### src/rtl/pe_sequencer_pkg.sv
// Shared types for the PE sequencer: FSM state encoding, default data width, PE control bundle.
package pe_pkg;
   localparam int PE_DW = 32;

   typedef enum logic [2:0] {
      ST_LOAD_A,
      ST_LOAD_B,
      ST_CLEAR,
      ST_MAC,
      ST_CAPTURE,
      ST_RESULT
   } pe_seq_state_t;

   typedef struct packed {
      logic write_mat;
      logic mat_mux;
      logic rst_mul;
      logic mac_ctrl;
      logic inc_pc;
   } pe_ctrl_t;
endpackage

### src/rtl/pe_sequencer_if.sv
// Bundles the operand stream, result stream and PE lane signals of the sequencer.
interface pe_sequencer_if
   import pe_pkg::*;
#(
   parameter int N  = 16,
   parameter int DW = PE_DW
) ();
   localparam int PCW = $clog2(N);

   logic            VEC_VALID;
   logic            VEC_READY;
   logic [N*DW-1:0] VEC_DATA;

   logic [N*DW-1:0] PE_DATAIN;
   logic            PE_WRITE_MAT;
   logic            PE_MAT_MUX;
   logic            PE_RST_MUL;
   logic            PE_MAC_CTRL;
   logic            PE_INC_PC;
   logic [PCW-1:0]  PE_PC_COUNTER;
   logic [DW-1:0]   PE_DATAOUT;

   logic            RES_VALID;
   logic            RES_READY;
   logic [DW-1:0]   RES_DATA;

   modport master (
      input  VEC_VALID, VEC_DATA, PE_PC_COUNTER, PE_DATAOUT, RES_READY,
      output VEC_READY, PE_DATAIN, PE_WRITE_MAT, PE_MAT_MUX, PE_RST_MUL,
             PE_MAC_CTRL, PE_INC_PC, RES_VALID, RES_DATA
   );

   modport slave (
      output VEC_VALID, VEC_DATA, PE_PC_COUNTER, PE_DATAOUT, RES_READY,
      input  VEC_READY, PE_DATAIN, PE_WRITE_MAT, PE_MAT_MUX, PE_RST_MUL,
             PE_MAC_CTRL, PE_INC_PC, RES_VALID, RES_DATA
   );
endinterface

### src/rtl/pe_sequencer.sv
// Loads A/B operand vectors into one PE lane, runs clear + N MAC cycles, returns the dot product.
// Optional PE_SEQ_PC_CHECK_EN: internal PC cross-check with sticky ERR and self-timed termination.
//
// state      | meaning
// -----------+-------------------------------------------------
// ST_LOAD_A  | idle, accept A vector (PE_MAT_MUX=1)
// ST_LOAD_B  | accept B vector (PE_MAT_MUX=0)
// ST_CLEAR   | one-cycle PE PC/accumulator clear
// ST_MAC     | accumulate, advance PE PC until last element
// ST_CAPTURE | latch PE accumulator into RES_DATA
// ST_RESULT  | present result until consumer handshake
module pe_sequencer
   import pe_pkg::*;
#(
   parameter int N  = 16,
   parameter int DW = PE_DW
) (
   input  logic           CLK,
   input  logic           RSTN,
   pe_sequencer_if.master bus,
   output logic           BUSY,
   output logic           ERR
);
   localparam int PCW = $clog2(N);
   localparam logic [PCW-1:0] PC_LAST = PCW'(N - 1);

   pe_seq_state_t state, state_nxt;
   pe_ctrl_t      ctrl;
   logic          vec_ready;
   logic          res_valid;
   logic          mac_last;
   logic [DW-1:0] res_data;

`ifdef PE_SEQ_PC_CHECK_EN
   logic [PCW-1:0] pc_exp;
   logic           err_q;

   // Termination follows our own count so a stuck PE PC cannot hang the job.
   always_ff @(posedge CLK or negedge RSTN) begin
      if (!RSTN) begin
         pc_exp <= '0;
         err_q  <= 1'b0;
      end else begin
         if (state == ST_CLEAR) pc_exp <= '0;
         else if (state == ST_MAC) pc_exp <= pc_exp + 1'b1;
         if (state == ST_MAC && bus.PE_PC_COUNTER != pc_exp) err_q <= 1'b1;
      end
   end

   assign mac_last = (pc_exp == PC_LAST);
   assign ERR      = err_q;
`else
   assign mac_last = (bus.PE_PC_COUNTER == PC_LAST);
   assign ERR      = 1'b0;
`endif

   always_ff @(posedge CLK or negedge RSTN) begin
      if (!RSTN) state <= ST_LOAD_A;
      else       state <= state_nxt;
   end

   always_comb begin
      state_nxt = state;
      unique case (state)
         ST_LOAD_A:  if (bus.VEC_VALID) state_nxt = ST_LOAD_B;
         ST_LOAD_B:  if (bus.VEC_VALID) state_nxt = ST_CLEAR;
         ST_CLEAR:   state_nxt = ST_MAC;
         ST_MAC:     if (mac_last) state_nxt = ST_CAPTURE;
         ST_CAPTURE: state_nxt = ST_RESULT;
         ST_RESULT:  if (bus.RES_READY) state_nxt = ST_LOAD_A;
         default:    state_nxt = ST_LOAD_A;
      endcase
   end

   always_comb begin
      ctrl      = '0;
      vec_ready = 1'b0;
      res_valid = 1'b0;
      unique case (state)
         ST_LOAD_A: begin
            vec_ready      = 1'b1;
            ctrl.mat_mux   = 1'b1;
            ctrl.write_mat = bus.VEC_VALID;
         end
         ST_LOAD_B: begin
            vec_ready      = 1'b1;
            ctrl.write_mat = bus.VEC_VALID;
         end
         ST_CLEAR: ctrl.rst_mul = 1'b1;
         ST_MAC: begin
            ctrl.mac_ctrl = 1'b1;
            ctrl.inc_pc   = 1'b1;
         end
         ST_RESULT: res_valid = 1'b1;
         default: ;
      endcase
   end

   always_ff @(posedge CLK or negedge RSTN) begin
      if (!RSTN)                   res_data <= '0;
      else if (state == ST_CAPTURE) res_data <= bus.PE_DATAOUT;
   end

   assign bus.VEC_READY    = vec_ready;
   assign bus.PE_DATAIN    = bus.VEC_DATA;
   assign bus.PE_WRITE_MAT = ctrl.write_mat;
   assign bus.PE_MAT_MUX   = ctrl.mat_mux;
   assign bus.PE_RST_MUL   = ctrl.rst_mul;
   assign bus.PE_MAC_CTRL  = ctrl.mac_ctrl;
   assign bus.PE_INC_PC    = ctrl.inc_pc;
   assign bus.RES_VALID    = res_valid;
   assign bus.RES_DATA     = res_data;
   assign BUSY             = (state != ST_LOAD_A);
endmodule

### src/flat_wrapper.sv
// flat-port wrapper written by rule: the top's interface ports become plain ports
module pe_sequencer_flat import pe_pkg::*;
#(
   parameter int N  = 16,
   parameter int DW = PE_DW
)
  (CLK, RSTN, BUSY, ERR, bus_VEC_VALID, bus_VEC_DATA, bus_PE_PC_COUNTER, bus_PE_DATAOUT, bus_RES_READY, bus_VEC_READY, bus_PE_DATAIN, bus_PE_WRITE_MAT, bus_PE_MAT_MUX, bus_PE_RST_MUL, bus_PE_MAC_CTRL, bus_PE_INC_PC, bus_RES_VALID, bus_RES_DATA);
  pe_sequencer_if #(.N(N), .DW(DW)) bus_i ();
  input  logic CLK;
  input  logic RSTN;
  output logic BUSY;
  output logic ERR;
  input wire logic [$bits(bus_i.VEC_VALID)-1:0] bus_VEC_VALID;
  input wire logic [$bits(bus_i.VEC_DATA)-1:0] bus_VEC_DATA;
  input wire logic [$bits(bus_i.PE_PC_COUNTER)-1:0] bus_PE_PC_COUNTER;
  input wire logic [$bits(bus_i.PE_DATAOUT)-1:0] bus_PE_DATAOUT;
  input wire logic [$bits(bus_i.RES_READY)-1:0] bus_RES_READY;
  output wire logic [$bits(bus_i.VEC_READY)-1:0] bus_VEC_READY;
  output wire logic [$bits(bus_i.PE_DATAIN)-1:0] bus_PE_DATAIN;
  output wire logic [$bits(bus_i.PE_WRITE_MAT)-1:0] bus_PE_WRITE_MAT;
  output wire logic [$bits(bus_i.PE_MAT_MUX)-1:0] bus_PE_MAT_MUX;
  output wire logic [$bits(bus_i.PE_RST_MUL)-1:0] bus_PE_RST_MUL;
  output wire logic [$bits(bus_i.PE_MAC_CTRL)-1:0] bus_PE_MAC_CTRL;
  output wire logic [$bits(bus_i.PE_INC_PC)-1:0] bus_PE_INC_PC;
  output wire logic [$bits(bus_i.RES_VALID)-1:0] bus_RES_VALID;
  output wire logic [$bits(bus_i.RES_DATA)-1:0] bus_RES_DATA;
  assign bus_i.VEC_VALID = bus_VEC_VALID;
  assign bus_i.VEC_DATA = bus_VEC_DATA;
  assign bus_i.PE_PC_COUNTER = bus_PE_PC_COUNTER;
  assign bus_i.PE_DATAOUT = bus_PE_DATAOUT;
  assign bus_i.RES_READY = bus_RES_READY;
  assign bus_VEC_READY = bus_i.VEC_READY;
  assign bus_PE_DATAIN = bus_i.PE_DATAIN;
  assign bus_PE_WRITE_MAT = bus_i.PE_WRITE_MAT;
  assign bus_PE_MAT_MUX = bus_i.PE_MAT_MUX;
  assign bus_PE_RST_MUL = bus_i.PE_RST_MUL;
  assign bus_PE_MAC_CTRL = bus_i.PE_MAC_CTRL;
  assign bus_PE_INC_PC = bus_i.PE_INC_PC;
  assign bus_RES_VALID = bus_i.RES_VALID;
  assign bus_RES_DATA = bus_i.RES_DATA;
  pe_sequencer #(.N(N), .DW(DW)) u_core (.CLK(CLK), .RSTN(RSTN), .bus(bus_i), .BUSY(BUSY), .ERR(ERR));
endmodule
### config.mk
export PLATFORM = asap7
export DESIGN_NAME = pe_sequencer_flat
export DESIGN_NICKNAME = d
export VERILOG_FILES = /design/src/rtl/pe_sequencer_pkg.sv /design/src/rtl/pe_sequencer_if.sv /design/src/rtl/pe_sequencer.sv /design/src/flat_wrapper.sv
export SDC_FILE = /design/constraint.sdc
export NUM_CORES = 1
export LEC_CHECK = 0
export ABC_CLOCK_PERIOD_IN_PS = 385
export BUFFER_PORTS_ARGS = -buffer_cell BUFx2_ASAP7_75t_R
export CAP_MARGIN = 25
export CORE_AREA = 1 1 36.6 36.8
export CORNER = WC
export DETAILED_ROUTE_END_ITERATION = 12
export DIE_AREA = 0 0 37.6 37.8
export SKIP_LAST_GASP = 1
export SYNTH_ARGS = -nofsm -noshare
export SYNTH_HDL_FRONTEND = slang
export SYNTH_SLANG_ARGS = --single-unit
### constraint.sdc
# times in ps, capacitances in fF
create_clock -name CLK -period 385 [get_ports CLK]
set_clock_uncertainty 15 [all_clocks]
set_input_delay 0 -clock CLK [delete_from_list [all_inputs] [get_ports CLK]]
set_output_delay 0 -clock CLK [all_outputs]
set_load 2 [all_outputs]
### asap7_excerpts/config.mk
# Some lines of asap7/config.mk
# The design's config.mk overrides what is set with ?=.
export DONT_USE_CELLS          = *x1p*_ASAP7* *xp*_ASAP7*
export DONT_USE_CELLS          += SDF* ICG*
export IO_PLACER_H             ?= M4
export IO_PLACER_V             ?= M5
export MIN_ROUTING_LAYER       ?= M2
export MIN_CLK_ROUTING_LAYER   ?= M4
export MAX_ROUTING_LAYER       ?= M7
### asap7_excerpts/tech.lef
# Some lines of asap7/lef/asap7_tech_1x_201209.lef
LAYER M1
  TYPE ROUTING ;
  DIRECTION VERTICAL ;
  PITCH 0.036 ;
  WIDTH 0.018 ;
END M1
LAYER M2
  TYPE ROUTING ;
  DIRECTION HORIZONTAL ;
  WIDTH 0.018 ;
  PITCH 0.045 0.036 ;
END M2
LAYER M3
  TYPE ROUTING ;
  DIRECTION VERTICAL ;
  PITCH 0.036 ;
  WIDTH 0.018 ;
END M3
LAYER M4
  TYPE ROUTING ;
  DIRECTION HORIZONTAL ;
  PITCH 0.048 ;
  WIDTH 0.024 ;
END M4
LAYER M5
  TYPE ROUTING ;
  DIRECTION VERTICAL ;
  PITCH 0.048 ;
  WIDTH 0.024 ;
END M5
LAYER M6
  TYPE ROUTING ;
  DIRECTION HORIZONTAL ;
  PITCH 0.064 ;
  WIDTH 0.032 ;
END M6
LAYER M7
  TYPE ROUTING ;
  DIRECTION VERTICAL ;
  PITCH 0.064 ;
  WIDTH 0.032 ;
  TYPE ROUTING ;
  DIRECTION VERTICAL ;
END M7
# Some lines of asap7/lef/asap7sc7p5t_28_R_1x_220121a.lef
SITE asap7sc7p5t
  CLASS CORE ;
  SIZE 0.054 BY 0.270 ;
END asap7sc7p5t
### asap7_excerpts/setRC.tcl
# Some lines of asap7/setRC.tcl
# kohm/um and fF/um, for estimates until the routed wires are extracted.
set_layer_rc -layer M2 -resistance 4.62311E-02 -capacitance 1.84542E-01
set_layer_rc -layer M3 -resistance 3.63251E-02 -capacitance 1.53955E-01
set_layer_rc -layer M4 -resistance 2.03083E-02 -capacitance 1.89434E-01
set_layer_rc -layer M5 -resistance 1.93005E-02 -capacitance 1.71593E-01
set_layer_rc -layer M6 -resistance 1.18619E-02 -capacitance 1.76146E-01
set_layer_rc -layer M7 -resistance 1.25311E-02 -capacitance 1.47030E-01
set_wire_rc -signal -resistance 3.23151E-02 -capacitance 1.73323E-01
set_wire_rc -clock -resistance 5.13971E-02 -capacitance 1.44549E-01
### asap7_excerpts/cells.lib
/* Parts of the Liberty data used for synthesis and timing (excerpt, values as in the source).
   Cells: for some kinds of gate, the type with the most total area after synthesis (run 1). It also
   covers part of the worst setup path after synthesis (run 1). Delay tables are given for some arcs
   of that path, cut to the rows and columns near its slews and loads. Of an arc's conditions, only
   those that set its delay on the path are kept. Further tables are examples, with their first few
   index points only. All files have the units and conditions of the first. Other cells, attributes
   and tables are omitted. */
/* asap7/lib/NLDM/asap7sc7p5t_AO_RVT_SS_nldm_211120.lib.gz */
library (asap7sc7p5t_AO_RVT_SS_nldm_211120) {
  delay_model : table_lookup;
  capacitive_load_unit (1,ff);
  leakage_power_unit : "1pW";
  time_unit : "1ps";
  voltage_unit : "1V";
  input_threshold_pct_fall : 50;
  input_threshold_pct_rise : 50;
  nom_temperature : 100;
  nom_voltage : 0.63;
  output_threshold_pct_fall : 50;
  output_threshold_pct_rise : 50;
  slew_lower_threshold_pct_fall : 10;
  slew_lower_threshold_pct_rise : 10;
  slew_upper_threshold_pct_fall : 90;
  slew_upper_threshold_pct_rise : 90;
  operating_conditions (PVT_0P63V_100C) {
    process : 1;
    temperature : 100;
    voltage : 0.63;
  }
  lu_table_template (delay_template_7x7_x1) {
    variable_1 : input_net_transition;
    variable_2 : total_output_net_capacitance;
  }
  cell (AO21x2_ASAP7_75t_R) {
    area : 0.10206;
    pin (Y) {
      direction : output;
      function : "(A1 * A2) + (B)";
      timing () {
        related_pin : "B";
        timing_sense : positive_unate;
        timing_type : combinational;
        when : "(!A1 * A2)";
        cell_rise (delay_template_7x7_x1) {
          index_1 ("20, 40");
          index_2 ("1.44, 2.88");
          values ( \
            "27.6767, 32.8423", \
            "34.3185, 39.5038" \
          );
        }
      }
    }
    pin (A1) {
      direction : input;
      capacitance : 0.514953;
    }
    pin (A2) {
      direction : input;
      capacitance : 0.529686;
    }
    pin (B) {
      direction : input;
      capacitance : 0.530288;
    }
  }
}
/* asap7/lib/NLDM/asap7sc7p5t_INVBUF_RVT_SS_nldm_220122.lib.gz */
library (asap7sc7p5t_INVBUF_RVT_SS_nldm_211120) {
  lu_table_template (delay_template_7x7_x1) {
    variable_1 : input_net_transition;
    variable_2 : total_output_net_capacitance;
  }
  power_lut_template (power_template_7x7_x1) {
    variable_1 : input_transition_time;
    variable_2 : total_output_net_capacitance;
  }
  cell (BUFx2_ASAP7_75t_R) {
    area : 0.0729;
    leakage_power () {
      value : 1885.9;
    }
    pin (Y) {
      direction : output;
      function : "A";
      timing () {
        related_pin : "A";
        timing_sense : positive_unate;
        timing_type : combinational;
        cell_rise (delay_template_7x7_x1) {
          index_1 ("20, 40");
          index_2 ("2.88, 5.76");
          values ( \
            "35.1704, 44.8399", \
            "41.9959, 51.6744" \
          );
        }
      }
      internal_power () {
        related_pin : "A";
        rise_power (power_template_7x7_x1) {
          index_1 ("5, 10");
          index_2 ("1.44, 2.88");
          values ( \
            "0.136934, 0.143171", \
            "0.135041, 0.141069" \
          );
        }
      }
    }
    pin (A) {
      direction : input;
      capacitance : 0.5065;
    }
  }
  cell (BUFx3_ASAP7_75t_R) {
    area : 0.08748;
    pin (Y) {
      direction : output;
      function : "A";
      timing () {
        related_pin : "A";
        timing_sense : positive_unate;
        timing_type : combinational;
        cell_fall (delay_template_7x7_x1) {
          index_1 ("20, 40, 80");
          index_2 ("5.76, 11.52");
          values ( \
            "39.1304, 49.1311", \
            "46.0787, 56.0753", \
            "57.2445, 67.4644" \
          );
        }
      }
    }
    pin (A) {
      direction : input;
      capacitance : 0.587707;
    }
  }
  cell (INVx3_ASAP7_75t_R) {
    area : 0.0729;
    pin (Y) {
      direction : output;
      function : "!A";
      timing () {
        related_pin : "A";
        timing_sense : negative_unate;
        timing_type : combinational;
        cell_rise (delay_template_7x7_x1) {
          index_1 ("20, 40");
          index_2 ("2.88, 5.76");
          values ( \
            "16.4988, 22.6516", \
            "22.0196, 30.0672" \
          );
        }
      }
    }
    pin (A) {
      direction : input;
      capacitance : 1.64217;
    }
  }
}
/* asap7/lib/NLDM/asap7sc7p5t_SEQ_RVT_SS_nldm_220123.lib */
library (asap7sc7p5t_SEQ_RVT_SS_nldm_220123) {
  lu_table_template (delay_template_7x7) {
    variable_1 : input_net_transition;
    variable_2 : total_output_net_capacitance;
  }
  power_lut_template (passive_power_template_7x1) {
    variable_1 : input_transition_time;
  }
  cell (DFFASRHQNx1_ASAP7_75t_R) {
    area : 0.37908;
    leakage_power () {
      value : 4004.39;
    }
    pin (QN) {
      direction : output;
      function : "IQN";
      timing () {
        related_pin : "CLK";
        timing_sense : non_unate;
        timing_type : rising_edge;
        cell_fall (delay_template_7x7) {
          index_1 ("5, 10");
          index_2 ("0.72, 1.44, 2.88");
          values ( \
            "80.3453, 89.6984, 103.894", \
            "82.1774, 91.5516, 105.75" \
          );
        }
      }
    }
    pin (CLK) {
      direction : input;
      capacitance : 0.433982;
      internal_power () {
        when : "(!D * !RESETN * !SETN * !QN)";
        rise_power (passive_power_template_7x1) {
          index_1 ("5, 10, 20");
          values ( \
            "0.212268, 0.210696, 0.208206" \
          );
        }
      }
    }
    pin (D) {
      direction : input;
      capacitance : 0.527811;
    }
    pin (RESETN) {
      direction : input;
      capacitance : 0.704025;
    }
    pin (SETN) {
      direction : input;
      capacitance : 1.02641;
    }
    ff (IQN,IQNN) {
      clear : "!SETN";
      clocked_on : "CLK";
      next_state : "!D";
      preset : "!RESETN";
    }
  }
}
/* asap7/lib/NLDM/asap7sc7p5t_SIMPLE_RVT_SS_nldm_211120.lib.gz */
library (asap7sc7p5t_SIMPLE_RVT_SS_nldm_211120) {
  lu_table_template (delay_template_7x7_x1) {
    variable_1 : input_net_transition;
    variable_2 : total_output_net_capacitance;
  }
  cell (AND4x1_ASAP7_75t_R) {
    area : 0.10206;
    leakage_power () {
      value : 1383.4;
    }
    pin (Y) {
      direction : output;
      function : "(A * B * C * D)";
      timing () {
        related_pin : "A";
        timing_sense : positive_unate;
        timing_type : combinational;
        cell_rise (delay_template_7x7_x1) {
          index_1 ("20, 40, 80, 160");
          index_2 ("0.72, 1.44, 2.88");
          values ( \
            "42.5681, 49.0651, 60.0527", \
            "48.3751, 54.798, 65.6762", \
            "58.105, 64.7437, 75.8849", \
            "72.2912, 79.0489, 90.3428" \
          );
        }
      }
    }
    pin (A) {
      direction : input;
      capacitance : 0.553061;
    }
    pin (B) {
      direction : input;
      capacitance : 0.510941;
    }
    pin (C) {
      direction : input;
      capacitance : 0.507309;
    }
    pin (D) {
      direction : input;
      capacitance : 0.526481;
    }
  }
}
# ---- The excerpt's cells in the synthesized netlist (run 1)
# cell n area_um2
set synth_cell_usage {}
lappend synth_cell_usage {BUFx2 524 38.200}
lappend synth_cell_usage {DFFASRHQNx1 35 13.268}
lappend synth_cell_usage {AND4x1 34 3.470}
lappend synth_cell_usage {AO21x2 30 3.062}
lappend synth_cell_usage {BUFx3 1 0.087}
lappend synth_cell_usage {INVx3 1 0.073}
lappend synth_cell_usage {{other types (16)} 59 4.287}
lappend synth_cell_usage {total 684 62.446}

# ---- Cell delays on the worst setup path before layout (run 1)
# OpenSTA, ideal clock, no wires.
dict set report synth_launch {
  kind {register to register}
  launch_clk_at_ps 0.0
}
# cell pins edges in_slew_ps output_load_fF cell_delay_ps
set synth_arcs {}
lappend synth_arcs {DFFASRHQNx1 {CLK to QN} {rise to fall} 0.0 0.59 76.8}
lappend synth_arcs {BUFx3 {A to Y} {fall to fall} 33.2 6.37 44.8}
lappend synth_arcs {INVx3 {A to Y} {fall to rise} 28.6 3.73 20.9}
lappend synth_arcs {BUFx2 {A to Y} {rise to rise} 25.3 5.52 45.9}
lappend synth_arcs {AND4x1 {A to Y} {rise to rise} 44.7 0.53 47.8}
lappend synth_arcs {AO21x2 {B to Y} {rise to rise} 20.7 0.53 24.6}
dict set report synth_path_end {
  arrival_ps 260.8
  required_time_ps 336.0
  slack_ps 75.2
}

==> results of run 1 <==
-- metrics by stage --
| stage | instances | power (mW) | hold slack [ps] | utilization |
|---|---|---|---|---|
| after detailed placement | 608 | 0.1595 | -14.96 | 0.03259 |
| final | 892 | 0.2976 | -14.50 | 0.04945 |
| after global routing | 892 | 0.3101 | -14.38 | 0.04945 |
| after CTS | 742 | 0.2652 | -14.94 | 0.04079 |
| after floorplan | 718 | 0.2336 | -43.25 | - |
| after global placement | 608 | 0.1596 | -14.96 | 0.03259 |
-- flip-flops by register name (all words and copies together) (netlist names) --
register	cells
u_core.state	3
u_core.bus.RES_DATA	32
-- how the worst max path moves through the flow --
stage                                start                             endpoint  depth (start not counted)
2_1_floorplan  u_core.state[2]$_DFFE_PN0P_  u_core.bus.RES_DATA[10]$_DFFE_PN0P_                          5
6_report       u_core.state[1]$_DFFE_PN0P_                        bus_PE_INC_PC                          4
3_3_place_gp   u_core.state[1]$_DFFE_PN0P_          u_core.state[0]$_DFFE_PN0P_                          4
5_1_grt        u_core.state[1]$_DFFE_PN0P_                        bus_PE_INC_PC                          4
4_1_cts        u_core.state[1]$_DFFE_PN0P_                        bus_PE_INC_PC                          4
3_5_place_dp   u_core.state[0]$_DFFE_PN0P_   u_core.bus.RES_DATA[8]$_DFFE_PN0P_                          4
-- timing repair --
item	4_1_cts	5_1_grt
endpoints found under the hold margin	570	464
hold buffers	124	149
endpoints found under the setup margin	5	3
setup buffers	3	1
resized for setup	4	1
-- cell usage after synthesis, types with 4 or more instances --
master | number | share of area
BUFx2_ASAP7_75t_R | 524 | 0.61
AO21x1_ASAP7_75t_R | 4 | 0.0056
AND3x1_ASAP7_75t_R | 6 | 0.0084
AO21x2_ASAP7_75t_R | 30 | 0.049
AND4x1_ASAP7_75t_R | 34 | 0.056
BUFx6f_ASAP7_75t_R | 4 | 0.0093
INVx1_ASAP7_75t_R | 33 | 0.023
DFFASRHQNx1_ASAP7_75t_R | 35 | 0.21
-- cell usage in the layout (no fill, tap or decap) --
cell type                netlist  layout
AND2x2_ASAP7_75t_R             1       1
AND3x1_ASAP7_75t_R             6       5
AND3x2_ASAP7_75t_R             0       1
AND4x1_ASAP7_75t_R            34      34
AO21x1_ASAP7_75t_R             4       4
AO21x2_ASAP7_75t_R            30      30
AOI21x1_ASAP7_75t_R            1       1
BUFx2_ASAP7_75t_R            524     353
BUFx3_ASAP7_75t_R              1       7
BUFx5_ASAP7_75t_R              0       1
BUFx6f_ASAP7_75t_R             4       4
BUFx8_ASAP7_75t_R              0       5
DFFASRHQNx1_ASAP7_75t_R       35      35
INVx1_ASAP7_75t_R             33      33
INVx3_ASAP7_75t_R              1       3
INVx4_ASAP7_75t_R              1       2
INVx6_ASAP7_75t_R              1       1
NAND2x1_ASAP7_75t_R            1       1
NAND3x1_ASAP7_75t_R            1       1
OA211x2_ASAP7_75t_R            1       1
OR3x2_ASAP7_75t_R              1       1
TIEHIx1_ASAP7_75t_R            1      35
TIELOx1_ASAP7_75t_R            1       1
XOR2x2_ASAP7_75t_R             1       1
-- per-layer routing --
| metal | vias up | share of wire | GRT usage |
|---|---|---|---|
| M1 | 1312 | - | - |
| M2 | 2035 | 0.074 | 0.02439 |
| M3 | 955 | 0.12 | 0.02802 |
| M4 | 770 | 0.40 | 0.1823 |
| M5 | 58 | 0.38 | 0.1991 |
| M6 | 26 | 0.017 | 0.02551 |
| M7 | - | 0.012 | 0.008525 |
-- where the power goes --
part | internal [mW] | switching (mW) | total (mW)
Clock | 0.0373 | 0.0434 | 0.0808
Sequential | 0.0682 | 0.00349 | 0.0717
Combinational | 0.0632 | 0.0812 | 0.145
Total | 0.169 | 0.128 | 0.298
-- worst max-delay path, stage by stage (launching register included) --
cell and delay (ps):
DFFASRHQNx1_ASAP7_75t_R 101, BUFx2_ASAP7_75t_R 49, INVx6_ASAP7_75t_R 18, AND3x1_ASAP7_75t_R 56, BUFx2_ASAP7_75t_R 45
-- final cells by class --
type,count,area (µm²)
Tap cell,331,9.652
Clock buffer,5,0.8748
Timing Repair Buffer,365,27.05
Inverter,36,1.720
Multi-Input combinational cell,81,8.252
Fill cell,4409,1204
Sequential cell,35,13.27
Clock inverter,3,0.2333
Tie cell,36,1.575
-- logic make-up after synthesis --
family,count (synthesis),synth area share
other cells,2,0.001401
xor+xnor,1,0.002568
flops,35,0.2125
compound gates,36,0.05837
buf+inv,566,0.6542
simple gates,44,0.07098
==> results.toml, run 1 <==
[run_status]
outcome = "finished with violations"
violations_in_the_final_reports = "hold timing"

[place]
postPlaceCellArea_um2 = 41.28
globalplace.congestion = 0.6376
dp_worst_setup_slack_ps = 42.19
dp_hpwl_um = 9429
buffer_ports.inserted = 79

[worst_setup_path]
critPathRequiredTime_ps = 370
timing.rr.end = "u_core.bus.RES_DATA[22]$_DFFE_PN0P_"
crit_arrival_ps = 348
critical_path.startpoint_type = "flop"
setup.worst_path.end_class = "output pin"
worstSetupPathType = "flop to output pin"
highest_net_fanout_along_the_worst_path = 7
critical_path.reg2reg.startpoint = "u_core.state[2]$_DFFE_PN0P_"
rr_worst_depth = 4
r2r_slack_ps = 24

[detailed_routing]
drt-vias-per-instance = 5.780
detail-route-antenna-nets = 0
wl_per_cell_um = 11.58
finalWirelength_um = 10330
route.m3.wl_um = 1243
first_iter_violations = 169
drt_pre_antenna_iters = 4
routed-via-count = 5156
drc_errors = 0
m2_routed_length_um = 767
m4WireLength_um = 4109

[clock_network]
clk-insertion-delay-late_ps = 78
cts_made_buffers = 5
clk_pin_slew_worst_paths_ps = 24
clock_sink_count = 35
cts-root-to-sink-buffers = 2
htree_num_levels = 2
cts_tree = "done"
cts_root_buffer_type = "BUFx8_ASAP7_75t_R"

[grt]
grt_start_max_net_pins = 25
globalRoute.totalOverflow = 0
wire_length_of_the_first_global_routing_pass_um = 10610
globalRouteTotalUtil = 0.08100
first_global_vias = 3723

[die]
core_region_area_um2 = 1266
fp.dieH_um = 37.80
die_width_um = 37.60
floorplan.die_area_um2 = 1421
io-pin-count = 1105
placementRows = 132
start_util = 0.04931

[run]
max-cap-violations = 0

[logic_synthesis]
sequential_share_of_the_synthesized_area = 0.2125
syn-mean-instance-area_um2 = 0.09130
syn_inst = 684
synthFlopType = "DFFASRHQNx1_ASAP7_75t_R"
distinct_cell_type_count_after_synthesis = 22
syn-cell-area_um2 = 62.45
postSynthRegisterBits = 35
yosysWarnings = 1
synth_async_sr_flop_share = 1.000

[final_layout]
antenna-diode-count = 0
fin_nets = 1112
relative_area_change_from_synthesis_to_final_layout_pct = 0.2804
post_route_cells_drive_above_1_share = 0.7326
layout.cell_area.non_filler_um2 = 62.62

[sta]
clock.fmax_ghz = 2.754
fin_crit_ps = 363.1
timing.final.max_slew_violations = 0
finalHoldViolCount = 314
maxSlewHeadroom = 0.3119
finalSetupViolations = 0
fin_hold_ws_ps = -14.50
rsz_0062_raised_after_global_routing = "false"
fin_setup_tns_ps = 0
setup_ws_ps = 21.88
finalCritPeriodShare = 0.9432
worstMarginPinSlew_ps = 220.2

[worst_hold_path]
min_delay_src = "bus_VEC_DATA[504]"
min_delay_worst_endpoint = "bus_PE_DATAIN[504]"
holdCritPathClass = "input port to output pin"
hold_depth = 0

[pwr]
p_per_area_nw_per_um2 = 4752
leakage_nw = 679.8
vdd_ir_drop_max_mv = 1.026
No activity file was read; power rests on OpenSTA's default activity.
==> run 2: changes to the inputs <==
- CORE_AREA: 1 1 36.6 36.8 -> 2 2 35.6 35.8
- MAX_ROUTING_LAYER: not set -> M5
==> results.toml, run 2 (same netlist as run 1, synthesis figures left out) <==
[worst_setup_path]
crit_arrival_ps = 414
highest_net_fanout_along_the_worst_path = 17
setup.worst_path.end_class = "flop"
worstSetupPathType = "flop to flop"
timing.critical_path.cells = "INVx3 -> BUFx5 -> AND4x1 -> BUFx2 -> AO21x2"
critPathRequiredTime_ps = 422
rr_worst_depth = 5
slowest_stage = "DFFASRHQNx1_ASAP7_75t_R"
critical_path.startpoint_type = "flop"
critPathMaxStageDelay_ps = 115

[grt]
globalRoutem4Util = 0.1984
globalRoutem3Util = 0.02812
globalRouteTotalUtil = 0.1062
globalRoute.totalOverflow = 0
global_route.peak_usage_layer = "M5"
grt_start_max_net_pins = 22
wire_length_of_the_first_global_routing_pass_um = 10810
gr-usage-m2 = 0.02963
first_global_vias = 3687

[detailed_routing]
drt-vias-per-instance = 5.951
wl_per_cell_um = 12.48
routed-via-count = 5130
route.m3.wl_um = 1226
detail-route-antenna-nets = 0
m4WireLength_um = 4443
first_iter_violations = 52
drc_errors = 0
drt_pre_antenna_iters = 5
m2_routed_length_um = 935
finalWirelength_um = 10760

[sta]
finalHoldViolCount = 339
fin_hold_ws_ps = -14.55
maxSlewHeadroom = 0.4731
clock.fmax_ghz = 2.649
timing.final.max_slew_violations = 0
setup_ws_ps = 7.519
finalSetupViolations = 0
worstMarginPinSlew_ps = 168.6
fin_setup_tns_ps = 0
finalCritPeriodShare = 0.9805
rsz_0062_raised_after_global_routing = "false"
fin_crit_ps = 377.5

[clock_network]
clk-insertion-delay-late_ps = 82
cts_tree = "done"
cts-root-to-sink-buffers = 2
clock_sink_count = 35
clk_pin_slew_worst_paths_ps = 33
cts_root_buffer_type = "BUFx8_ASAP7_75t_R"
cts_made_buffers = 5
htree_num_levels = 2

[final_layout]
relative_area_change_from_synthesis_to_final_layout_pct = -1.517
most_common_cell_after_layout_fill_and_taps_aside = "BUFx2_ASAP7_75t_R"
post_route_cells_drive_above_1_share = 0.7278
antenna-diode-count = 0
layout.cell_area.non_filler_um2 = 61.50
fillCellCount = 3953
commonest_cells_after_routing_fill_and_taps_aside = "BUFx2_ASAP7_75t_R (345), DFFASRHQNx1_ASAP7_75t_R (35), TIEHIx1_ASAP7_75t_R (35)"
largest_reg_flops = 32
fin_nets = 1102

[run_status]
outcome = "finished with violations"
violations_in_the_final_reports = "hold timing"

[die]
fp.dieH_um = 37.80
die_width_um = 37.60
io-pin-count = 1105
start_util = 0.05562
placementRows = 124
core_region_area_um2 = 1123
floorplan.die_area_um2 = 1421

[place]
dp_worst_setup_slack_ps = 24.51
postPlaceCellArea_um2 = 40.52
dp_hpwl_um = 9517
globalplace.congestion = 0.6534
buffer_ports.inserted = 79

[run]
max-cap-violations = 0

[worst_hold_path]
hold_depth = 0
holdCritPathClass = "input port to output pin"

[pwr]
vdd_ir_drop_max_mv = 1.722
leakage_nw = 691.4
p_per_area_nw_per_um2 = 4997
==> run 2: worst max-delay path: cells and delay by family (launching register included) <==
| kind | cells | cell delay, ps |
|---|---|---|
| simple gates | 1 | 60 |
| flops | 1 | 115 |
| compound gates | 1 | 23 |
| buf+inv | 3 | 97 |
==> run 2: stage by stage <==
stage / utilization / power [mW] / cells
5_1_grt: 0.05478 / 0.3219 / 862
2_1_floorplan: - / 0.2336 / 718
4_1_cts: 0.04534 / 0.2765 / 718
6_report: 0.05478 / 0.3073 / 862
3_5_place_dp: 0.03609 / 0.1585 / 588
3_3_place_gp: 0.03609 / 0.1583 / 588
==> run 2: path summary, 6_finish.rpt <==
path | startpoint | slack (ps) | to
max reg2reg | u_core.state[2]$_DFFE_PN0P_ | 8 | u_core.bus.RES_DATA[21]$_DFFE_PN0P_
max in group asynchronous | RSTN | 276 | u_core.bus.RES_DATA[26]$_DFFE_PN0P_
max | u_core.state[2]$_DFFE_PN0P_ | 8 | u_core.bus.RES_DATA[21]$_DFFE_PN0P_
min in group asynchronous | RSTN | 23 | u_core.bus.RES_DATA[8]$_DFFE_PN0P_
min | bus_VEC_DATA[100] | -15 | bus_PE_DATAIN[100]
min reg2reg | u_core.bus.RES_DATA[5]$_DFFE_PN0P_ | 90 | u_core.bus.RES_DATA[5]$_DFFE_PN0P_
==> run 2: layout make-up <==
| cell class | instances | area (µm²) | share of cell area |
|---|---|---|---|
| clock buffer | 7 | 1.254 | 0.02039 |
| sequential | 35 | 13.27 | 0.2157 |
| inverter | 36 | 1.720 | 0.02798 |
| timing repair buffer | 355 | 26.29 | 0.4275 |
| tap | 311 | 9.069 | 0.1475 |
| clock inverter | 1 | 0.07290 | 0.001185 |
| tie | 36 | 1.575 | 0.02560 |
| multi-input combinational | 81 | 8.252 | 0.1342 |
==> run 2: metal layers <==
| layer | up-vias | part of all wire |
|---|---|---|
| M7 | - | 0 |
| M6 | 0 | 0 |
| M5 | 0 | 0.39 |
| M4 | 764 | 0.41 |
| M3 | 987 | 0.11 |
| M2 | 2087 | 0.087 |
| M1 | 1292 | - |
==> run 2: repair_timing <==
item,4_1_cts,5_1_grt
setup buffers,2,0
resized for setup,9,6
hold buffers,120,144
pin swaps,0,5
hold endpoints to repair,562,483
endpoints found under the setup margin,8,19
cloned,0,0
==> run 2: power by group <==
part | internal [mW] | switching [mW]
combinational | 0.0603 | 0.0798
sequential | 0.0682 | 0.00329
clock | 0.0508 | 0.0443
total | 0.179 | 0.127
==> run 3: changes to the inputs <==
- ABC_CLOCK_PERIOD_IN_PS: 385 -> 308
- clock period: 385 -> 308 ps (I/O delays scaled with it)
==> results.toml, run 3 (same netlist as run 1, synthesis figures left out) <==
[pwr]
combinational_fraction_of_design_power = 0.521
p_per_area_nw_per_um2 = 6463
power.net_switching_mw = 0.1758
leakage_nw = 882.8
vdd_ir_drop_max_mv = 2.114
sequentialPowerShare = 0.206
power.internal_mw = 0.2610
power.total_mw = 0.4377
p_sw_frac = 0.4017
power_frac_clock = 0.273

[die]
fp.dieH_um = 37.80
start_util = 0.05562
die_width_um = 37.60
floorplan.die_area_um2 = 1421
core_region_area_um2 = 1123
io-pin-count = 1105
placementRows = 124

[sta]
rsz_0062_raised_after_global_routing = "true"
setup_ws_ps = -50.39
maxSlewHeadroom = 0.6649
fin_crit_ps = 358.4
finalHoldViolCount = 313
clock.fmax_ghz = 2.790
fin_hold_ws_ps = -14.43
worstMarginPinSlew_ps = 107.2
finalCritPeriodShare = 1.164
timing.final.max_slew_violations = 0
finalSetupViolations = 42

[worst_setup_path]
critical_path.reg2reg.startpoint = "u_core.state[1]$_DFFE_PN0P_"
slowest_stage = "DFFASRHQNx1_ASAP7_75t_R"
highest_net_fanout_along_the_worst_path = 9
timing.critical_path.cells = "BUFx6f -> INVx6 -> BUFx3 -> OR3x2 -> BUFx6f -> AO21x2"
critPathTopFamily = "buffers and inverters"
crit_arrival_ps = 419
timing.rr.end = "u_core.bus.RES_DATA[19]$_DFFE_PN0P_"
cell_occurring_most_often_along_the_worst_timing_path = "BUFx6f_ASAP7_75t_R"
worstSetupPathType = "flop to flop"
critical_path.startpoint_type = "flop"
critPathRequiredTime_ps = 369
critPathLaunch = "u_core.state[1]$_DFFE_PN0P_"
critical_path_cell_count = 6
critical_path_capture_point = "u_core.bus.RES_DATA[19]$_DFFE_PN0P_"
critPathMaxStageDelay_ps = 90
rr_worst_depth = 6
critical_path_buf_inv_count = 4
r2r_slack_ps = -50
setup.worst_path.end_class = "flop"

[final_layout]
multi_input_comb_area_um2 = 8.646
ff_latch_area_um2 = 13.27
relative_area_change_from_synthesis_to_final_layout_pct = 8.452
antenna-diode-count = 0
final_util = 0.06032
most_common_cell_after_layout_fill_and_taps_aside = "BUFx2_ASAP7_75t_R"
largest_reg_flops = 32
commonest_cells_after_routing_fill_and_taps_aside = "BUFx2_ASAP7_75t_R (348), DFFASRHQNx1_ASAP7_75t_R (35), TIEHIx1_ASAP7_75t_R (35)"
post_route_cells_drive_above_1_share = 0.7483
fillCellCount = 3932
fin_nets = 1135

[detailed_routing]
detail-route-antenna-nets = 0
drt_pre_antenna_iters = 4
routed-via-count = 5468
first_iter_violations = 66
drt-vias-per-instance = 6.109
finalWirelength_um = 11100
wl_per_cell_um = 12.40
drc_errors = 0

[clock_network]
cts_tree = "done"
clk-insertion-delay-late_ps = 80
clk_pin_slew_worst_paths_ps = 31
clock_sink_count = 35
cts_root_buffer_type = "BUFx8_ASAP7_75t_R"
cts_made_buffers = 5
cts-root-to-sink-buffers = 2
htree_num_levels = 2

[run]
max-cap-violations = 0

[run_status]
violations_in_the_final_reports = "hold timing, setup timing"
outcome = "finished with violations"

[grt]
globalRouteTotalUtil = 0.1096
grt_start_max_net_pins = 29
gr-usage-m2 = 0.03405
globalRoutem3Util = 0.03410
global_route.peak_usage_layer = "M5"
globalRoutem4Util = 0.1984
wire_length_of_the_first_global_routing_pass_um = 11170
first_global_vias = 3820
globalRoute.totalOverflow = 0

[place]
globalplace.congestion = 0.6600
buffer_ports.inserted = 79
dp_hpwl_um = 9588

[worst_hold_path]
holdCritPathClass = "input port to output pin"
==> run 3: worst min path at each step <==
stage / start / end / slack [ps] / cells past startpoint
CTS: bus_VEC_DATA[193] / bus_PE_DATAIN[193] / -15 / 0
finish: bus_VEC_DATA[95] / bus_PE_DATAIN[95] / -14 / 0
global placement: bus_VEC_DATA[108] / bus_PE_DATAIN[108] / -15 / 0
floorplan: RSTN / u_core.bus.RES_DATA[0]$_DFFE_PN0P_ / -43 / 0
global route: bus_VEC_DATA[230] / bus_PE_DATAIN[230] / -14 / 0
detailed placement: bus_VEC_DATA[108] / bus_PE_DATAIN[108] / -15 / 0
==> run 3: cell type report <==
type	instances	area share
repair buffers	388	0.4741
flip-flops and latches	35	0.1959
well taps	311	0.1339
multi-input cells	81	0.1277
inverters	36	0.02562
tie cells	36	0.02325
clock buffers	7	0.01851
clock inverters	1	0.001076
==> run 3: layer usage <==
layer  vias up  part of all wire  wire length [µm]
M7           -                 0                 0
M6           0                 0                 0
M5           0              0.37              4093
M4         782              0.40              4385
M3        1061              0.14              1500
M2        2267              0.10              1119
M1        1358                 -                 -
==> run 3: power groups by stage <==
stage,clock network (mW),registers (mW),logic [mW]
after floorplan,0,0.0908,0.201
after global placement,0,0.0930,0.114
after detailed placement,0,0.0931,0.114
after CTS,0.125,0.0900,0.178
after global routing,0.129,0.0906,0.238
final,0.119,0.0901,0.228
==> run 3: worst reg2reg max path, stage delays in order, from the launching register on <==
cell,delay (ps)
DFFASRHQNx1_ASAP7_75t_R,90
BUFx6f_ASAP7_75t_R,36
INVx6_ASAP7_75t_R,13
BUFx3_ASAP7_75t_R,25
OR3x2_ASAP7_75t_R,75
BUFx6f_ASAP7_75t_R,44
AO21x2_ASAP7_75t_R,55
==> run 3: through the flow <==
step	instances	setup slack (ps)	setup TNS (ps)	cell area (µm²)	hold slack, ps
final	895	-50.39	-1723	67.72	-14.43
after floorplan	718	-1.817	-49.11	63.93	-43.25
after global routing	895	-61.33	-2247	67.72	-14.27
after CTS	739	-56.71	-1510	55.77	-14.93
after detailed placement	595	-33.65	-704.9	41.47	-14.95
after global placement	595	-31.88	-655.4	41.47	-14.95
==> run 3: repair_timing <==
action	in CTS	in global routing
hold endpoints to repair	582	467
setup buffers	9	5
setup endpoints to repair	41	42
cloned	3	1
hold buffers	124	150
pin swaps	2	4
